`src/rtl/logic_seq.sv`:
```
// Multi-cycle sequencer around the ToyRISC logic unit: iterates 1-bit shifts N times, passes other functions through once.
// Optional LOGIC_SEQ_FLAGS_EN registers zero/neg flags alongside result.
module logic_seq #(
  parameter int WIDTH = 32,
  parameter int CNTW  = 5
) (
  input  logic             clk,
  input  logic             rst_n,
  input  logic             start,
  input  logic [2:0]       func,
  input  logic [WIDTH-1:0] leftIn,
  input  logic [WIDTH-1:0] rightIn,
  input  logic [CNTW-1:0]  count,
  output logic [WIDTH-1:0] luLeft,
  output logic [WIDTH-1:0] luRight,
  output logic [2:0]       luFunc,
  input  logic [WIDTH-1:0] luOut,
  output logic             busy,
  output logic             done,
  output logic [WIDTH-1:0] result,
  output logic             zero,
  output logic             neg
);

  typedef enum logic [1:0] {IDLE = 2'd0, RUN = 2'd1, DONE = 2'd2} state_t;

  state_t           r_state, w_state_nxt;
  logic [WIDTH-1:0] r_work, r_rgt, r_result;
  logic [2:0]       r_fn;
  logic [CNTW-1:0]  r_remain;

  logic             w_accept, w_is_shift, w_last, w_load_res;
  logic [WIDTH-1:0] w_res_nxt;

  assign w_accept   = start && (r_state != RUN);
  assign w_is_shift = (func[2:1] == 2'b00);
  assign w_last     = (r_state == RUN) && (r_remain == CNTW'(1));

  always_ff @(posedge clk or negedge rst_n) begin
    if (!rst_n) r_state <= IDLE;
    else        r_state <= w_state_nxt;
  end

  always_comb begin
    w_state_nxt = r_state;
    w_load_res  = 1'b0;
    w_res_nxt   = luOut;
    case (r_state)
      IDLE, DONE: begin
        if (w_accept) begin
          // A zero-count shift completes straight away with the operand untouched
          if (w_is_shift && (count == '0)) begin
            w_state_nxt = DONE;
            w_load_res  = 1'b1;
            w_res_nxt   = leftIn;
          end else begin
            w_state_nxt = RUN;
          end
        end else if (r_state == DONE) begin
          w_state_nxt = IDLE;
        end
      end
      RUN: begin
        if (w_last) begin
          w_state_nxt = DONE;
          w_load_res  = 1'b1;
        end
      end
      default: w_state_nxt = IDLE;
    endcase
  end

  always_ff @(posedge clk or negedge rst_n) begin
    if (!rst_n) begin
      r_work   <= '0;
      r_rgt    <= '0;
      r_fn     <= 3'b000;
      r_remain <= '0;
      r_result <= '0;
    end else begin
      if (w_accept) begin
        r_work   <= leftIn;
        r_rgt    <= rightIn;
        r_fn     <= func;
        r_remain <= w_is_shift ? count : CNTW'(1);
      end else if (r_state == RUN) begin
        r_work   <= luOut;
        r_remain <= r_remain - CNTW'(1);
      end
      if (w_load_res) r_result <= w_res_nxt;
    end
  end

`ifdef LOGIC_SEQ_FLAGS_EN
  logic r_zero, r_neg;
  always_ff @(posedge clk or negedge rst_n) begin
    if (!rst_n) begin
      r_zero <= 1'b0;
      r_neg  <= 1'b0;
    end else if (w_load_res) begin
      r_zero <= (w_res_nxt == '0);
      r_neg  <= w_res_nxt[WIDTH-1];
    end
  end
  assign zero = r_zero;
  assign neg  = r_neg;
`else
  assign zero = 1'b0;
  assign neg  = 1'b0;
`endif

  assign luLeft  = r_work;
  assign luRight = r_rgt;
  assign luFunc  = r_fn;
  assign busy    = (r_state == RUN);
  assign done    = (r_state == DONE);
  assign result  = r_result;

endmodule

```
`config.mk`:
```
export PLATFORM = asap7
export DESIGN_NAME = logic_seq
export DESIGN_NICKNAME = d
export VERILOG_FILES = /design/src/rtl/logic_seq.sv
export SDC_FILE = /design/constraint.sdc
export NUM_CORES = 1
export LEC_CHECK = 0
export BUFFER_PORTS_ARGS = -buffer_cell BUFx2_ASAP7_75t_R
export CAP_MARGIN = 20
export CORE_UTILIZATION = 56
export CORNER = BC
export CTS_CLUSTER_SIZE = 12
export DETAILED_ROUTE_END_ITERATION = 8
export PLACE_DENSITY_LB_ADDON = 0.15
export SYNTH_ARGS = -nofsm -noshare
export SYNTH_HDL_FRONTEND = slang
export SYNTH_SLANG_ARGS = --single-unit
```
`constraint.sdc`:
```
# times in ps, capacitances in fF
create_clock -name clk -period 410 [get_ports clk]
set_clock_uncertainty 5 [all_clocks]
set_input_delay 61.5 -clock clk [delete_from_list [all_inputs] [get_ports clk]]
set_output_delay 61.5 -clock clk [all_outputs]
set_load 0.5 [all_outputs]
```
## After elaboration in Yosys (flattened, before gate mapping)

Cells that the tools add are included.
W data, S select, Z words.

- Add/sub/neg operators: 1
- Eq/ne operators: 6
- Mux-type cells: 17
- Reduce and logical (&&, ||, !) cells: 9

Operator list:

| operator | count |
|---|---|
| $mux W32 | 5 |
| $mux W5 | 3 |
| $mux W2 | 4 |
| $eq A5 B1 Y1 const B | 1 |
| $logic_not A5 Y1 | 1 |
| $sub A5 B1 Y5 const B | 1 |
| $logic_not A2 Y1 | 2 |
| $ne A2 B1 Y1 const B | 2 |
| $pmux W2 S2 | 1 |
| $logic_and A1 B1 Y1 | 3 |
| $mux W1 | 3 |
| $ne A3 B3 Y1 const B | 1 |
| $eq A2 B1 Y1 const B | 1 |
| $eq A2 B2 Y1 const B | 1 |
| $pmux W1 S2 | 1 |
| $reduce_and A2 Y1 | 1 |
| $reduce_bool A2 Y1 | 1 |
| $reduce_or A2 Y1 | 1 |

- Register bits: 106
- Output and inout port bits: 103
- Logic and storage cells: 39

## Logic depth before layout (Yosys ltp)

Gate-level depths: netlist of run 1.

- Word-level depth: 5
- Mapped depth: 5
- Depth with buffers taken out: 5

## Least setup slack after synthesis of run 1

OpenSTA, ideal clock, no wires.

- Path kind: register -> output
- Start point: register r_state[0]
- End point: output port busy
- Arrival time: 129.4 ps
- Required time: 343.5 ps
- Path slack: 214.1 ps
- Stages on the path, launching flop included: 5
- Buffers on the path: 1
- Cell sequence: DFFASRHQNx1 -> INVx1 -> NAND2x2 -> INVx2 -> BUFx2

- Word-level cells in the longest chain between the ends: 1

RTL lines:

| element | RTL line | source |
|---|---|---|
| start, declared | 27 | `state_t r_state, w_state_nxt;` |
| start signal, assigned | 41 | `else r_state <= w_state_nxt;` |
| $eq A2 B1 Y1 | 115 | `assign busy = (r_state == RUN);` |
| end, declared | 18 | `output logic busy,` |

No other way between the ends.

## Final worst setup path of run 1

- Start point: input port start
- End point: register r_remain[2]

- Word-level cells in the longest chain between the ends: 2
- Elaborated cells on any way between the ends: 3
- Classes of those cells: mux: 1; reduce/logical: 2

RTL lines:

| element | RTL line | source |
|---|---|---|
| start, declared | 9 | `input logic start,` |
| $logic_and A1 B1 Y1 (*) | 35 | `assign w_accept = start && (r_state != RUN);` |
| $mux W5 / $reduce_bool A2 Y1 (equally long branches) | n/a |  |
| end signal, assigned | 85 | `r_remain <= w_is_shift ? count : CNTW'(1);` |
| end signal, assigned | 88 | `r_remain <= r_remain - CNTW'(1);` |
| end, declared | 30 | `logic [CNTW-1:0] r_remain;` |

Mark *: on every way between the ends. The rest lies on a longest branch, timed or not.
A chain may end at the register's enable or synchronous reset.

==> results.json, run 1 <==
{
  "status": "completed",
  "ys_seq_area_frac": 0.509,
  "wirelength_mm": 1.86,
  "synth.avg_cell_area_um2": 0.135,
  "ios": 210,
  "gp_congestion": 0.545,
  "fin_crit_sh": 0.752,
  "start_util": 0.575,
  "vias": 6351,
  "clockBufferDepth": 2,
  "ant_nets": 0,
  "m4_length_um": 254,
  "dp_hpwl_mm": 1.38,
  "combPwrFrac": 0.472,
  "drive_above_1_share": 0.353,
  "worstReg2RegEnd": "result[29]",
  "r2r_start": "r_state[0]",
  "ir_worst_vdd_v": 0.00625,
  "p_sw_w": 0.000664,
  "grt_max_degree": 71,
  "synth_seq_cells": 106,
  "cts_resized": 0,
  "synthesis.area_um2": 79.0,
  "hold_buffers": 0,
  "numCtsBuffers": 9,
  "core_area_um2": 137,
  "cellLeakagePower_nw": 47.5,
  "drc_errors": 0,
  "cpMaxStageDelayCell": "AO21x2",
  "power_frac_seq": 0.418,
  "die_area_um2": 193,
  "synth_ff_type": "DFFASRHQNx1",
  "startpoint": "start",
  "power.total_w": 0.00187,
  "crit_family": "compound AO/OA/AOI/OAI gates",
  "cp-end-kind": "register",
  "clkTransAtPathRegs_ps": 23,
  "ys.warnings.count": 1,
  "cts_setup_buffers": 0,
  "post-route-min-period_ps": 308,
  "cts_sinks": 106,
  "ys_async_sr_fraction": 1.00,
  "fmax_mhz": 3240,
  "p_sw_frac": 0.355,
  "crit_chain": "BUFx2 > BUFx3 > INVx2 > AO21x2 > OA211x2 > AO221x1",
  "grt_pass1_vias": 6052,
  "wl_m3_um": 894,
  "synth.distinct_cells": 32,
  "cp_num_buf_inv": 3,
  "timing.max_cap.violations": 0,
  "reg2reg_slack_ps": 141,
  "synth_cells": 583,
  "worst_slew_pin_slew_ps": 183,
  "cts-root-buf": "BUFx4",
  "via_per_inst": 6.57,
  "clk-insertion-delay-late_ps": 49,
  "crit_type": "in -> reg",
  "row_count": 43,
  "power_density_nw_per_um2": 18600,
  "nFillCells": 721,
  "cp.depth": 6,
  "clockPowerShare": 0.110,
  "grt_use_total": 0.116,
  "num_antenna_cells": 0,
  "numPortBuffers": 207,
  "slowest_delay_ps": 69,
  "rsz0062_at_grt": "no",
  "wl_per_cell_um": 1.93,
  "area_growth_pct": 27.4,
  "topRoutingLayerUsed": "M5",
  "die_w_um": 13.9,
  "first_iter_violations": 147,
  "critPathArrivalTime_ps": 348,
  "die_y_um": 13.9,
  "finalSetupTns_ps": 0,
  "hold_viol_final": 0,
  "fin_nets": 983,
  "cp_max_fo": 67,
  "hold_class": "in -> reg",
  "grt_remaining_overflow": 0,
  "cts_max_level": 3,
  "p_int_w": 0.00121,
  "worstSetupStartpointType": "input pin",
  "grt_pass1_wl_mm": 2.89,
  "crit_end": "r_remain[2]",
  "wl_m2_um": 575,
  "worst_ep_required_time_ps": 450,
  "reg2reg_depth": 6,
  "dr.pass1.iters": 4,
  "drv_slew": 0,
  "slew_headroom": 0.427,
  "cts_tree": "done",
  "setup_viol": 0
}
==> cells by family (layout without fill, tap and decap cells) <==
| kind of cell | after synthesis | after routing | share of synthesized area |
|---|---|---|---|
| AO/OA/AOI/OAI | 175 | 175 | 0.247 |
| XOR/XNOR | 2 | 2 | 0.00406 |
| buffers and inverters | 212 | 403 | 0.135 |
| flip-flops | 106 | 106 | 0.509 |
| other | 2 | 108 | 0.00111 |
| AND/OR/NAND/NOR | 86 | 86 | 0.103 |
==> metrics by stage <==
step	setup slack [ps]	instances	hold WS, ps	util	area, µm²
2_1_floorplan	214	689	33.1	-	83.6
3_3_place_gp	52.6	950	34.2	0.720	98.8
3_5_place_dp	49.2	951	34.3	0.721	99.0
4_1_cts	102	966	16.6	0.733	101
5_1_grt	92.5	966	14.3	0.733	101
6_report	102	966	17.2	0.733	101
==> per-layer routing <==
layer,GRT usage,up-vias
M1,-,2341
M2,0.245,3310
M3,0.228,562
M4,0.0441,138
M5,0.0601,0
M6,0,0
M7,0,-
==> final cells by class <==
| class | instances | area (µm²) | share of cell area |
|---|---|---|---|
| Sequential cell | 106 | 40.2 | 0.399 |
| Multi-Input combinational cell | 263 | 28.0 | 0.278 |
| Timing Repair Buffer | 215 | 16.0 | 0.159 |
| Inverter | 173 | 7.60 | 0.0755 |
| Tie cell | 108 | 4.72 | 0.0470 |
| Tap cell | 86 | 2.51 | 0.0249 |
| Clock buffer | 11 | 1.22 | 0.0122 |
| Clock inverter | 4 | 0.321 | 0.00319 |
==> synth_stat cells, types with 2 or more instances <==
| library cell | count | share of area |
|---|---|---|
| INVx1 | 171 | 0.095 |
| DFFASRHQNx1 | 106 | 0.51 |
| AOI21x1 | 65 | 0.096 |
| AND3x1 | 34 | 0.038 |
| AO21x1 | 33 | 0.037 |
| BUFx2 | 33 | 0.030 |
| OA211x2 | 33 | 0.049 |
| AO32x1 | 32 | 0.047 |
| OR2x2 | 32 | 0.035 |
| NAND2x1 | 5 | 0.0055 |
| OA21x2 | 4 | 0.0052 |
| AND2x2 | 3 | 0.0033 |
| AO221x1 | 3 | 0.0055 |
| BUFx3 | 3 | 0.0033 |
| BUFx6f | 3 | 0.0055 |
| INVx2 | 2 | 0.0015 |
| NOR2x1 | 2 | 0.0022 |
| OAI21x1 | 2 | 0.0030 |
| OR3x1 | 2 | 0.0022 |
| OR4x1 | 2 | 0.0026 |
| XNOR2x2 | 2 | 0.0041 |
==> worst min path at each step <==
stage,end,start,cells past startpoint
3_3_place_gp,result[8],result[8],1
6_report,luLeft[29],luOut[29],3
3_5_place_dp,result[26],result[26],1
5_1_grt,luLeft[29],luOut[29],3
2_1_floorplan,result[0],result[0],1
4_1_cts,luLeft[8],luOut[8],3
==> worst min-delay path: stages <==
cell	delay [ps]
BUFx2	11
INVx1	7
AOI21x1	8
==> registers in the layout, summed over array words and instances, names as in the netlist <==
| name | flops |
|---|---|
| luLeft | 32 |
| luRight | 32 |
| result | 32 |
| r_remain | 5 |
| luFunc | 3 |
| r_state | 2 |
==> placed cells by master, fill, tap and decap left out, types with 3 or more instances in the layout <==
cell type    instances
BUFx2              208
INVx1              171
DFFASRHQNx1        106
TIEHIx1            106
AOI21x1             65
AND3x1              34
AO21x1              33
OA211x2             33
AO32x1              32
OR2x2               32
BUFx4                9
NAND2x1              5
BUFx3                5
OA21x2               4
AND2x2               3
AO221x1              3
==> power groups by stage <==
stage	sequential (W)	combinational, W	clock, W
after global routing	0.000793	0.000930	0.000218
after detailed placement	0.000795	0.000887	0
final	0.000783	0.000884	0.000206
after CTS	0.000782	0.000889	0.000208
after floorplan	0.000777	0.000616	0
after global placement	0.000792	0.000871	0
(Power assumes the default switching activity.)
==> run 2: changes to the inputs <==
CORE_UTILIZATION = 52   (was 56)
clock period = 290 ps   (was 410 ps; I/O delays follow)
==> run 2 against run 1 <==
Via count grew 2.3%. Routed wire length grew 2.2%. Critical path depth is 2 lower. Setup slack got worse by 66 ps. Flip-flop and latch count unchanged. Combinational power grew 43%. First-iteration DRC count grew 39%. Sequential power increased by 42%. Global-route usage down 0.19 points. Cell count increased by 4.3%. Critical path type is now reg -> out. Largest cell class unchanged.
==> results.json, run 2 (synthesis gave the netlist of run 1 again) <==
{
  "finalSetupTns_ps": 0,
  "grt_pass1_wl_mm": 3.07,
  "worstSetupStartpointType": "register",
  "power_frac_seq": 0.410,
  "dr.pass1.iters": 4,
  "cts-root-buf": "BUFx4",
  "m4_length_um": 206,
  "dp_hpwl_mm": 1.34,
  "start_util": 0.530,
  "hold_viol_final": 0,
  "drive_above_1_share": 0.380,
  "grt_remaining_overflow": 0,
  "wl_m3_um": 932,
  "core_area_um2": 149,
  "cts_sinks": 106,
  "p_int_w": 0.00175,
  "final_cell_mix": "242 x BUFx2, 171 x INVx1, 106 x DFFASRHQNx1, 106 x TIEHIx1, 65 x AOI21x1",
  "cts_resized": 0,
  "combPwrFrac": 0.468,
  "final_cell_area_um2": 104,
  "place_inst": 958,
  "row_count": 45,
  "cts_tree": "done",
  "power.total_w": 0.00270,
  "clockBufferDepth": 2,
  "grt_pass1_vias": 6350,
  "clockPowerShare": 0.122,
  "rsz0062_at_grt": "no",
  "clk-insertion-delay-late_ps": 49,
  "wirelength_mm": 1.90,
  "ant_nets": 0,
  "seq_area_um2": 40.2,
  "critPathArrivalTime_ps": 206,
  "fin_crit_sh": 0.876,
  "area_growth_pct": 31.2,
  "ios": 210,
  "p_sw_w": 0.000947,
  "wl_per_cell_um": 1.89,
  "gp_congestion": 0.583,
  "clkTransAtPathRegs_ps": 22,
  "timing.max_cap.violations": 0,
  "setup_viol": 0,
  "ir_worst_vdd_v": 0.00676,
  "worst_slew_pin_slew_ps": 208,
  "hold_class": "in -> async",
  "power_density_nw_per_um2": 26000,
  "p_sw_frac": 0.351,
  "die_y_um": 14.3,
  "drv_slew": 0,
  "place_area_um2": 99.3,
  "crit_type": "reg -> out",
  "slew_headroom": 0.350,
  "numPortBuffers": 207,
  "die_w_um": 14.3,
  "fin_nets": 1020,
  "die_area_um2": 205,
  "cts_max_level": 3,
  "cellLeakagePower_nw": 49.2,
  "final_common_cell": "BUFx2",
  "fin_cells": 1008,
  "cp_max_fo": 25,
  "post-route-min-period_ps": 254,
  "numCtsBuffers": 9,
  "nFillCells": 782,
  "vias": 6494,
  "grt_use_total": 0.114,
  "cp-end-kind": "output port",
  "first_iter_violations": 205,
  "drc_errors": 0,
  "grt_max_degree": 106,
  "num_antenna_cells": 0,
  "via_per_inst": 6.44,
  "fmax_mhz": 3940,
  "wl_m2_um": 645,
  "worst_ep_required_time_ps": 242,
  "multiInputGateArea_um2": 28.0,
  "hold_ws_ps": 2.72,
  "status": "completed"
}
[run 2: routing by layer]
| metal | share of wire | up-vias | track usage |
|---|---|---|---|
| M4 | 0.11 | 135 | 0.0333 |
| M6 | 0 | 0 | 0 |
| M2 | 0.34 | 3392 | 0.246 |
| M3 | 0.49 | 551 | 0.231 |
| M1 | - | 2416 | - |
| M5 | 0.062 | 0 | 0.0516 |
| M7 | 0 | - | 0 |
[run 2: through the flow]
stage	util	setup slack, ps
after global placement	0.667	74.3
after CTS	0.693	32.3
after detailed placement	0.667	71.3
final	0.696	35.9
after global routing	0.696	27.0
after floorplan	-	112
[run 2: critical path, stage by stage (launching register included)]
cell and delay (ps):
DFFASRHQNx1 52, INVx1 22, NAND2x2 10, INVx2 43, BUFx2 27
[run 2: cell type report]
type                       instances  area share
clock buffer                      13      0.0158
clock inverter                     3     0.00225
inverter                         173      0.0733
multi-input combinational        263       0.270
sequential                       106       0.388
tap                               90      0.0253
tie                              108      0.0456
timing repair buffer             252       0.180
[run 2: path summary, 6_finish.rpt]
check,from,endpoint,slack (ps),cells after the start
max,r_state[0],busy,36,4
min reg2reg,result[10],result[10],35,1
min in group clk,func[1],luFunc[1],5,2
max in group asynchronous,rst_n,r_remain[0],196,3
min,rst_n,luRight[3],3,3
max reg2reg,r_state[0],luLeft[3],65,5
[run 2: power groups by stage]
stage	sequential [W]	clock, W	combinational (W)
floorplan	0.00110	0	0.000872
global placement	0.00112	0	0.00124
detailed placement	0.00112	0	0.00125
CTS	0.00111	0.000331	0.00127
global route	0.00112	0.000348	0.00133
finish	0.00111	0.000330	0.00126
[run 2: what timing repair did]
item / 4_1_cts / 5_1_grt
setup buffers: 0 / 0
setup endpoints to repair: 0 / 0
hold buffers: 28 / 6
endpoints found under the hold margin: 27 / 6
==> run 3: changes to the inputs <==
HOLD_SLACK_MARGIN = 5.0   (was not set)
==> run 3 against run 2 <==
Die area stayed put. Setup slack better by 0.084 ps. Hold slack better by 5.4 ps. Largest power group unchanged.
==> results.json, run 3 (synthesis gave the netlist of run 1 again) <==
{
  "startpoint": "r_state[0]",
  "hold_viol_final": 0,
  "dp_hpwl_mm": 1.34,
  "ir_worst_vdd_v": 0.00675,
  "gp_congestion": 0.583,
  "cpMaxStageDelayCell": "DFFASRHQNx1",
  "first_iter_violations": 207,
  "slew_headroom": 0.263,
  "fmax_mhz": 3940,
  "numCtsBuffers": 9,
  "ios": 210,
  "final_common_cell": "BUFx2",
  "grt_use_total": 0.115,
  "cts_resized": 0,
  "worst_slew_pin_slew_ps": 236,
  "finalSetupTns_ps": 0,
  "fin_crit_sh": 0.876,
  "place_area_um2": 99.3,
  "area_growth_pct": 32.2,
  "cp_max_fo": 25,
  "clkTransAtPathRegs_ps": 22,
  "worst_ep_required_time_ps": 242,
  "drive_above_1_share": 0.388,
  "cts_setup_buffers": 0,
  "wl_per_cell_um": 1.87,
  "critPathArrivalTime_ps": 206,
  "fin_ws_ps": 36.0,
  "cp-end-kind": "output port",
  "crit_type": "reg -> out",
  "hold_class": "in -> reg",
  "numPortBuffers": 207,
  "cts_tree": "done",
  "die_area_um2": 205,
  "post-route-min-period_ps": 254,
  "rsz0062_at_grt": "no",
  "dr.pass1.iters": 4,
  "hp-start": "rightIn[22]",
  "core_area_um2": 149,
  "fin_nets": 1031,
  "start_util": 0.530,
  "setup_viol": 0,
  "grt_remaining_overflow": 0,
  "final_cell_area_um2": 104,
  "grt_pass1_wl_mm": 3.09,
  "worstSetupStartpointType": "register",
  "cellLeakagePower_nw": 49.7,
  "via_per_inst": 6.39,
  "nFillCells": 776,
  "slowest_delay_ps": 52,
  "row_count": 45,
  "final_cell_mix": "253 x BUFx2, 171 x INVx1, 106 x DFFASRHQNx1, 106 x TIEHIx1, 65 x AOI21x1",
  "vias": 6510,
  "num_antenna_cells": 0,
  "cts_max_level": 3,
  "cts_sinks": 106,
  "drc_errors": 0,
  "wirelength_mm": 1.91,
  "cts-root-buf": "BUFx4",
  "ant_nets": 0,
  "status": "completed",
  "clockBufferDepth": 2,
  "grt_pass1_vias": 6390,
  "crit_chain": "INVx1 > NAND2x2 > INVx2 > BUFx2",
  "pre_cts_ws_ps": 71.3,
  "drv_slew": 0,
  "power_density_nw_per_um2": 25900,
  "clk-insertion-delay-late_ps": 49,
  "die_y_um": 14.3,
  "timing.max_cap.violations": 0,
  "die_w_um": 14.3,
  "grt_max_degree": 106,
  "r2r_start": "r_state[0]"
}
-- run 3: final timing paths --
| kind | cells after the start | to | slack [ps] |
|---|---|---|---|
| max reg2reg | 5 | luLeft[3] | 66 |
| min reg2reg | 1 | result[9] | 34 |
| min | 3 | luRight[22] | 8 |
| max | 4 | busy | 36 |
| min in group asynchronous | 4 | luRight[3] | 14 |
| max in group asynchronous | 4 | luFunc[1] | 175 |
-- run 3: report_power, final --
group          switching, W  total, W  leakage [nW]  internal (W)
clock network      0.000183  0.000330          1.50      0.000147
registers          0.000164   0.00111          12.7      0.000942
logic              0.000600   0.00127          35.5      0.000665
-- run 3: repair_timing --
action                                  CTS  global route
hold buffers                             39             6
endpoints found under the hold margin    37             6
endpoints found under the setup margin    0             0
-- run 3: area by class of cell --
cell class | count | area (µm²) | area share
Clock buffer | 13 | 1.63 | 0.0156
Clock inverter | 3 | 0.233 | 0.00223
Inverter | 173 | 7.60 | 0.0727
Multi-Input combinational cell | 263 | 28.0 | 0.268
Sequential cell | 106 | 40.2 | 0.385
Tap cell | 90 | 2.62 | 0.0251
Tie cell | 108 | 4.72 | 0.0452
Timing Repair Buffer | 263 | 19.4 | 0.186
-- run 3: stage by stage --
stage                     power [W]   util  instances  hold WS, ps
after floorplan             0.00197      -        689         21.6
final                       0.00270  0.701       1019         8.07
after global placement      0.00236  0.667        958         32.3
after global routing        0.00280  0.701       1019         5.04
after CTS                   0.00271  0.698       1013         5.12
after detailed placement    0.00238  0.667        958         32.3
-- run 3: critical path: cells and delay by family (launching register included) --
family,cells,cell delay (ps)
buf+inv,3,92
flops,1,52
simple gates,1,10
-- run 3: layer usage --
metal	share of wire	routed length [µm]	global-route usage
M7	0	0	0
M6	0	0	0
M5	0.067	127	0.0520
M4	0.11	201	0.0331
M3	0.49	938	0.232
M2	0.34	640	0.247
